File: src/rtl/serial_subtractor.sv
// Bit-serial two's-complement subtractor: diff = a - b, LSB first, one bit per clock.
// Start/busy/done handshake; diff, borrow and overflow hold until the next completion.
module serial_subtractor #(
    parameter int unsigned WIDTH = 4
) (
    input  logic             clk,
    input  logic             rst_n,
    input  logic             start,
    input  logic [WIDTH-1:0] a,
    input  logic [WIDTH-1:0] b,
    output logic             busy,
    output logic             done,
    output logic [WIDTH-1:0] diff,
    output logic             borrow,
    output logic             overflow
);

    localparam int unsigned CNT_W = $clog2(WIDTH);
    localparam logic [CNT_W-1:0] LAST_BIT = CNT_W'(WIDTH - 1);

    localparam logic [0:0] IDLE = 1'b0;
    localparam logic [0:0] RUN  = 1'b1;

    logic [0:0]       state, state_nxt;
    logic [WIDTH-1:0] a_sh, a_sh_nxt;
    logic [WIDTH-1:0] b_sh, b_sh_nxt;
    logic [CNT_W-1:0] cnt, cnt_nxt;
    logic             br, br_nxt;
    logic             a_msb, a_msb_nxt;
    logic             b_msb, b_msb_nxt;
    logic             busy_nxt, done_nxt, borrow_nxt, overflow_nxt;
    logic [WIDTH-1:0] diff_nxt;

    // Full-subtractor cell for the bit at the LSB of the operand registers
    logic d_bit, br_bit;
    assign d_bit  = a_sh[0] ^ b_sh[0] ^ br;
    assign br_bit = (~a_sh[0] & b_sh[0]) | (~(a_sh[0] ^ b_sh[0]) & br);

    // Next-state and datapath; the minuend register doubles as the result register,
    // difference bits entering at the MSB as minuend bits leave at the LSB.
    always_comb begin
        state_nxt    = state;
        a_sh_nxt     = a_sh;
        b_sh_nxt     = b_sh;
        cnt_nxt      = cnt;
        br_nxt       = br;
        a_msb_nxt    = a_msb;
        b_msb_nxt    = b_msb;
        busy_nxt     = busy;
        done_nxt     = 1'b0;
        diff_nxt     = diff;
        borrow_nxt   = borrow;
        overflow_nxt = overflow;

        case (state)
            IDLE: begin
                busy_nxt = 1'b0;
                if (start) begin
                    a_sh_nxt  = a;
                    b_sh_nxt  = b;
                    cnt_nxt   = '0;
                    br_nxt    = 1'b0;
                    a_msb_nxt = a[WIDTH-1];
                    b_msb_nxt = b[WIDTH-1];
                    busy_nxt  = 1'b1;
                    state_nxt = RUN;
                end
            end
            RUN: begin
                a_sh_nxt = {d_bit, a_sh[WIDTH-1:1]};
                b_sh_nxt = {1'b0, b_sh[WIDTH-1:1]};
                br_nxt   = br_bit;
                cnt_nxt  = cnt + CNT_W'(1);
                if (cnt == LAST_BIT) begin
                    cnt_nxt      = '0;
                    state_nxt    = IDLE;
                    busy_nxt     = 1'b0;
                    done_nxt     = 1'b1;
                    diff_nxt     = {d_bit, a_sh[WIDTH-1:1]};
                    borrow_nxt   = br_bit;
                    overflow_nxt = (a_msb != b_msb) && (d_bit != a_msb);
                end
            end
            default: begin
                state_nxt = IDLE;
                busy_nxt  = 1'b0;
            end
        endcase
    end

    always_ff @(posedge clk or negedge rst_n) begin
        if (!rst_n) begin
            state    <= IDLE;
            a_sh     <= '0;
            b_sh     <= '0;
            cnt      <= '0;
            br       <= 1'b0;
            a_msb    <= 1'b0;
            b_msb    <= 1'b0;
            busy     <= 1'b0;
            done     <= 1'b0;
            diff     <= '0;
            borrow   <= 1'b0;
            overflow <= 1'b0;
        end else begin
            state    <= state_nxt;
            a_sh     <= a_sh_nxt;
            b_sh     <= b_sh_nxt;
            cnt      <= cnt_nxt;
            br       <= br_nxt;
            a_msb    <= a_msb_nxt;
            b_msb    <= b_msb_nxt;
            busy     <= busy_nxt;
            done     <= done_nxt;
            diff     <= diff_nxt;
            borrow   <= borrow_nxt;
            overflow <= overflow_nxt;
        end
    end

endmodule

File: config.mk
export PLATFORM = asap7
export DESIGN_NAME = serial_subtractor
export DESIGN_NICKNAME = d
export VERILOG_FILES = /design/src/rtl/serial_subtractor.sv
export SDC_FILE = /design/constraint.sdc
export NUM_CORES = 1
export LEC_CHECK = 0
export BUFFER_PORTS_ARGS = -buffer_cell BUFx4_ASAP7_75t_R
export CAP_MARGIN = 20
export CORE_MARGIN = 1
export CORE_UTILIZATION = 56
export CORNER = WC
export CTS_CLUSTER_SIZE = 8
export DETAILED_ROUTE_END_ITERATION = 10
export PLACE_DENSITY_LB_ADDON = 0.2
export SLEW_MARGIN = 10
export SYNTH_ARGS = -nofsm -noshare
export SYNTH_HDL_FRONTEND = slang
export SYNTH_SLANG_ARGS = --single-unit
File: constraint.sdc
# times in ps, capacitances in fF
create_clock -name clk -period 440 [get_ports clk]
set_clock_uncertainty 5 [all_clocks]
set_input_delay 66 -clock clk [delete_from_list [all_inputs] [get_ports clk]]
set_output_delay 66 -clock clk [all_outputs]
set_load 2 [all_outputs]
Word level (Yosys, flattened, before mapping)
Cells that the tools add are included.
- ROM bits: 0
- memories kept: 0
- word-level logic and storage cells: 45
- bits in latches: 0
- output and inout bits: 8
- register bits: 22
- bits in writable memories: 0
- muxes and demuxes: 16
- divide/modulo/power cells: 0
- add/sub/neg operators: 1
- shift-type cells: 0
- order comparisons: 0
- bitwise gates (word level): 8
- multipliers: 0
- reductions and logical operators: 3
- eq/ne operators: 5
- operators by type and width (operator ; number):
    $pmux 4 s2 ; 2
    $mux 4 ; 2
    $mux 1 ; 6
    $pmux 1 s2 ; 3
    $mux 2 ; 2
    $pmux 2 s2 ; 1
    $reduce_and 2->1 ; 2
    $not 1->1 ; 3
    $add 2x1->2 const B ; 1
    $and 1x1->1 ; 2
    $eq 2x2->1 const B ; 1
    $ne 1x1->1 ; 2
    $ne 2x1->1 const B ; 1
    $ne 2x2->1 const B ; 1
    $xor 1x1->1 ; 2
    $logic_and 1x1->1 ; 1
    $or 1x1->1 ; 1

Depth between registers and ports, before layout
Gate-level depths: netlist of the first run.
- depth after elaboration: 5
- gate-level depth with buffers: 6
- depth with buffers taken out: 5

Least setup slack after synthesis of the first run
Ideal clock, no wire load.
- kind: reg2reg
- start point: register b_sh[0]
- end point: register overflow
- stages on the path, launching flop included: 6
- arrival time: 313.7 ps
- buffers on the path: 0
- data required time: 400.4 ps
- clock period less this slack: 353.4 ps
- setup slack: 86.6 ps
- library setup time: 34.6 ps
- cell sequence: DFFASRHQNx1 > INVx1 > FAx1 > INVx1 > AND3x1 > OA31x2
- longest elaborated chain between the ends: 4
- RTL lines (element ; RTL line ; source):
    start: declaration ; 26 ; logic [WIDTH-1:0] b_sh, b_sh_nxt;
    start signal: assignment ; 108 ; b_sh <= b_sh_nxt;
    $xor 1x1->1 (2 in series) ; 36 ; assign d_bit = a_sh[0] ^ b_sh[0] ^ br;
    net d_bit ; 35 ; logic d_bit, br_bit;
    $ne 1x1->1 ; 81 ; overflow_nxt = (a_msb != b_msb) && (d_bit != a_msb);
    $logic_and 1x1->1 ; 81 ;
    end signal: assignment ; 117 ; overflow <= overflow_nxt;
    end: declaration ; 15 ; output logic overflow
The timed path passes the listed nets, and every way through them passes these cells.
A chain may end at the register's enable or synchronous reset.

Worst setup path in the final report of the first run
Ends and elaborated chain as after synthesis.

==> metrics.cfg, run 1 <==
[status]
status=completed

[grt]
grt_pass1_wl_um=418
grt_overflow=0
track_usage_pct=6.34
grt_max_degree=23
use_m2_pct=14.6
use_m4_pct=2.03
grt_pass1_vias=933
grt-busiest-layer=M2
grt.m3_usage_pct=11.9

[floorplanning]
start_util_pct=58.8
die_y_um=7.31
row_count=19
num_io_pins=19
die_x_um=7.31
core_um2=26.9
dieArea_um2=53.5

[synth]
yosys.area.top_type=DFFASRHQNx1
synth_most_common_cell=DFFASRHQNx1
ys_warn_count=1
netlist_area_um2=15.8
ys_types=25
ys_ff_latch=22
synthArstFlopShare_pct=100
synth_area_leaders=DFFASRHQNx1 (53%), NAND2x1 (7.7%), OA211x2 (5.9%)
synthCells=101
yosysSeqAreaShare_pct=52.8
synth_ff_type=DFFASRHQNx1
avgSynthCellArea_um2=0.156
netlist_top_cells_count=DFFASRHQNx1 (22), INVx1 (14), NAND2x1 (14)
synth_top_area_share_pct=52.8

[clock_network]
root_buffer=BUFx2
clk-insertion-delay-late_ps=68
cts_buffer_depth=2
cts_buffers=3
cts-htree-levels=1
cts.clk_slew.worst_paths_ps=52
post-cts-setup-buffers=0
post_cts_resized=0
cts_tree=built
cts.sinks=22

[sta]
drv_slew=0
finalSetupTns_ps=0
slew_headroom_pct=65.6
rsz0062_at_grt=false
period_needed_ps=389
timing.final.crit_share_pct=88.4
hold_viol_final=0
setup_violations=0
worst_slew_pin_slew_ps=110
max_freq_mhz=2570

[placement]
dp_hpwl_um=181
placement.io_buffers=18
gp_congestion=0.470
placed_area_um2=19.1

[worst_setup_path]
worstPathRequired_ps=478
crit_type=flop to flop
worstReg2RegEnd=overflow
cp_max_fo=3
worst_path_most_repeated_cell=INVx1
cp_data_arrival_time_ps=427
endpoint_kind=flop
startpoint_type=flop
cp_cell_sequence=INVx1 -> FAx1 -> INVx1 -> AND3x1 -> OA31x2
critPathMaxStageDelay_ps=104
cp_num_buf_inv=2
rrSetupSlack_ps=51
worstReg2RegStart=b_sh[0]
reg2reg_depth=5
cpLargestDelayFamily=flip-flops
slowest_stage=DFFASRHQNx1

[job]
maxCapViolCount=0

[cells_and_area]
final_area_um2=19.4
fillers=140
final_nets=153
post-route-util_pct=72.2
area_delta_synth_final_pct=22.7
diodes=0
drive_above_1_share_pct=33.8

[min_path]
min_path_type=input pin to async pin

[routing]
drtIter0Drc=27
viasPerCell=5.48
ant_nets=0
drc=0
wl_per_cell_um=1.34
vias=970
wirelength_um=238
drt_pass1_iterations=4

[pwr]
power_density_mw_per_mm2=11300
power_uw=219
leakage_uw=0.165
ir_drop_mv=6.47

## final cells by class
cell class / count / area, µm² / share of cell area [%]
Tap cell: 38 / 1.11 / 5.71
Multi-Input combinational cell: 55 / 5.89 / 30.4
Sequential cell: 22 / 8.34 / 43.0
Inverter: 17 / 0.816 / 4.21
Timing Repair Buffer: 20 / 2.06 / 10.6
Tie cell: 22 / 0.962 / 4.96
Clock buffer: 3 / 0.219 / 1.13
## metal layers
metal / up-vias / routed length [µm]
M2: 536 / 91
M4: 12 / 20
M6: 0 / 0
M7: - / 0
M5: 0 / 10
M1: 376 / -
M3: 46 / 115
## power by group
part	internal, µW	switching, µW
clock	5.54	12.6
combinational	54.9	49.5
sequential	79.5	16.5
## per-stage QoR
step	std cells	hold WS (ps)	worst slack, ps
floorplan	122	32.8	86.6
global placement	173	77.5	72.7
detailed placement	173	78.9	62.5
CTS	177	15.9	55.4
global route	177	15.6	32.1
finish	177	16.6	51.0
## repair_timing
action                                  CTS  global route
endpoints found under the setup margin    0             0
hold endpoints to repair                 22             0
hold buffers                              1             0
## logic make-up (layout without fill, tap and decap cells)
family                   count (synthesis)  after routing  synth area share, %
AO/OA/AOI/OAI                           28             28                 21.5
flip-flops                              22             22                 52.8
adder cells (fa/ha/maj)                  1              1                 1.29
other                                    1             22                0.277
buffers and inverters                   23             40                 9.69
AND/OR/NAND/NOR                         26             26                 14.5
## cell usage in the layout (no fill, tap or decap), types with 2 or more instances in the layout
cell	instances
TIEHIx1	22
OAI21x1	2
INVx1	14
NAND2x1	14
OA21x2	4
NOR2x1	2
OA211x2	8
AND3x1	4
AND2x2	3
BUFx2	4
BUFx4	18
AO21x1	4
DFFASRHQNx1	22
OA31x2	2
AOI21x1	6
INVx2	2
## state kept, by name, indices dropped and copies added, names as in the netlist
name,cells
a_sh,4
b_sh,4
diff,4
cnt,2
a_msb,1
b_msb,1
borrow,1
br,1
busy,1
done,1
overflow,1
state,1
## worst max-delay path by stage
stage,from,to,slack (ps),cells past startpoint
CTS,b_sh[0],overflow,55,5
floorplan,b_sh[0],overflow,87,5
detailed placement,b_sh[0],overflow,62,5
global placement,b_sh[0],overflow,73,5
global route,b_sh[0],overflow,32,5
finish,b_sh[0],overflow,51,5
## worst reg2reg max path, stage delays in order (launching register included)
cell	delay, ps
DFFASRHQNx1	104
INVx1	31
FAx1	102
INVx1	39
AND3x1	44
OA31x2	39
No activity file was read; power rests on OpenSTA's default activity.
==> inputs of run 2 (changes only) <==
--- a/config.mk
+++ b/config.mk
@@ -7,8 +7,8 @@
 export LEC_CHECK = 0
 export BUFFER_PORTS_ARGS = -buffer_cell BUFx4_ASAP7_75t_R
 export CAP_MARGIN = 20
-export CORE_MARGIN = 1
-export CORE_UTILIZATION = 56
+export CORE_MARGIN = 2.5
+export CORE_UTILIZATION = 60
 export CORNER = WC
 export CTS_CLUSTER_SIZE = 8
 export DETAILED_ROUTE_END_ITERATION = 10
==> constraint.sdc (replaced) <==
# times in ps, capacitances in fF
create_clock -name clk -period 490 [get_ports clk]
set_clock_uncertainty 5 [all_clocks]
set_input_delay 73.5 -clock clk [delete_from_list [all_inputs] [get_ports clk]]
set_output_delay 73.5 -clock clk [all_outputs]
set_load 2 [all_outputs]
==> metrics.cfg, run 2 (synthesis results as in run 1) <==
[status]
status=completed

[min_path]
min_path_type=input pin to async pin

[pwr]
ir_drop_mv=5.45  ; -16%
p_comb_share_pct=47.6  ; -0.2 points
leakage_uw=0.162  ; -1.6%
internal_power_uw=125  ; -11%
p_clk_share_pct=8.4  ; about the same
switching_share_pct=36.4  ; +0.40 points
p_switching_uw=71.3  ; -9.4%
seqPwrFrac_pct=44.0  ; about the same
power_density_mw_per_mm2=10200  ; -9.8%

[cells_and_area]
diodes=0  ; unchanged
final_nets=153  ; unchanged
fillers=123  ; -12%
post-route-util_pct=78.1  ; +5.9 points
final_cell_mix=DFFASRHQNx1 (22), TIEHIx1 (22), BUFx4 (18), INVx1 (14), NAND2x1 (14)
reg_top3=a_sh: 4 flops, b_sh: 4 flops, diff: 4 flops
drive_above_1_share_pct=33.8  ; unchanged
area_delta_synth_final_pct=21.9

[routing]
wl_m4_um=38  ; +90%
dr_wl_m3_um=120  ; +4.3%
drtIter0Drc=71  ; +160%
viasPerCell=5.49  ; +0.20%
wl_per_cell_um=1.50  ; +11%
vias=961  ; -0.93%
drt_pass1_iterations=3  ; -1
drc=0  ; unchanged
wl_m2_um=89  ; -2.2%
ant_nets=0  ; unchanged
wirelength_um=262  ; +10%

[clock_network]
cts-htree-levels=1  ; unchanged
post_cts_resized=0  ; unchanged
root_buffer=BUFx2
cts.clk_slew.worst_paths_ps=53  ; about the same
cts_buffer_depth=2  ; unchanged
cts.sinks=22  ; unchanged
clk-insertion-delay-late_ps=69  ; about the same
cts_buffers=3  ; unchanged
cts_tree=built

[sta]
max_freq_mhz=2560  ; -0.40%
hold_viol_final=0  ; unchanged
timing.final.crit_share_pct=79.7  ; -8.7 points
drv_slew=0  ; unchanged
finalSetupTns_ps=0  ; unchanged
rsz0062_at_grt=false
setup_violations=0  ; unchanged
finalWorstSetupSlack_ps=99.5  ; +48.4 ps
worst_slew_pin_slew_ps=110  ; +0.143 ps
slew_headroom_pct=65.5  ; about the same
period_needed_ps=391  ; +1.57 ps

[floorplanning]
num_io_pins=19  ; unchanged
row_count=18  ; -1
die_y_um=10.1  ; +39%
dieArea_um2=103  ; +92%
die_x_um=10.1  ; +39%
start_util_pct=64.1  ; +5.3 points
core_um2=24.7  ; -8.2%

[placement]
placement.io_buffers=18  ; unchanged
pre_cts_ws_ps=107  ; +45.0 ps
dp_hpwl_um=209  ; +15%
gp_congestion=0.496  ; +5.6%

[worst_setup_path]
cp_data_arrival_time_ps=429  ; +2 ps
crit_type=flop to flop
endpoint_kind=flop
crit_start=b_sh[0]
worstPathRequired_ps=529  ; +50 ps
cp_max_fo=3  ; unchanged
worstReg2RegStart=b_sh[0]
startpoint_type=flop

[grt]
grt_pass1_vias=897  ; -3.9%
grt_overflow=0  ; unchanged
grt_max_degree=23  ; unchanged
grt_pass1_wl_um=425  ; +1.7%
track_usage_pct=3.28  ; -3.1 points

[job]
maxCapViolCount=0  ; unchanged

-- run 2: path summary, 6_finish.rpt --
check / slack (ps) / cells after the start / to
min in group clk: 52 / 2 / b_sh[3]
max: 99 / 5 / overflow
min reg2reg: 78 / 1 / b_sh[1]
max reg2reg: 99 / 5 / overflow
min: 23 / 2 / diff[3]
max in group asynchronous: 425 / 2 / a_sh[0]
-- run 2: final cells by class --
| class | instances | area (µm²) | area share (%) |
|---|---|---|---|
| tie | 22 | 0.962 | 5.00 |
| multi-input combinational | 55 | 5.89 | 30.6 |
| sequential | 22 | 8.34 | 43.3 |
| tap | 36 | 1.05 | 5.45 |
| timing repair buffer | 20 | 1.98 | 10.3 |
| inverter | 17 | 0.816 | 4.24 |
| clock buffer | 3 | 0.219 | 1.14 |
-- run 2: metrics by stage --
stage,power [µW],instance area [µm²],hold slack [ps],std cells
after floorplan,165,16.7,40.3,122
after global placement,179,19.0,76.5,171
after detailed placement,182,19.0,78.9,171
after CTS,197,19.2,1.01,174
after global routing,204,19.3,18.9,175
final,196,19.3,22.6,175
-- run 2: critical path, cell delays in order, from the launching register on --
cell and delay (ps):
DFFASRHQNx1 103, INVx1 30, FAx1 102, INVx1 40
AND3x1 45, OA31x2 40
-- run 2: per-layer routing --
layer | up-vias | GRT usage (%) | share of wire, %
M6 | 0 | 0 | 0
M5 | 0 | 1.74 | 5.3
M3 | 60 | 5.88 | 46
M7 | - | 0 | 0
M1 | 376 | - | -
M2 | 514 | 6.68 | 34
M4 | 11 | 1.88 | 15
-- run 2: repair_timing --
action,in CTS,in global routing
hold buffers,0,1
setup buffers,0,0
endpoints found under the hold margin,0,16
-- run 2: power by group through the flow --
stage	Clock, µW	Combinational, µW	Sequential (µW)
final	16.5	93.3	86.2
after global routing	17.6	99.2	87.5
after CTS	16.4	94.5	86.2
after detailed placement	0	94.2	87.6
after global placement	0	92.2	87.3
after floorplan	0	80.1	84.6
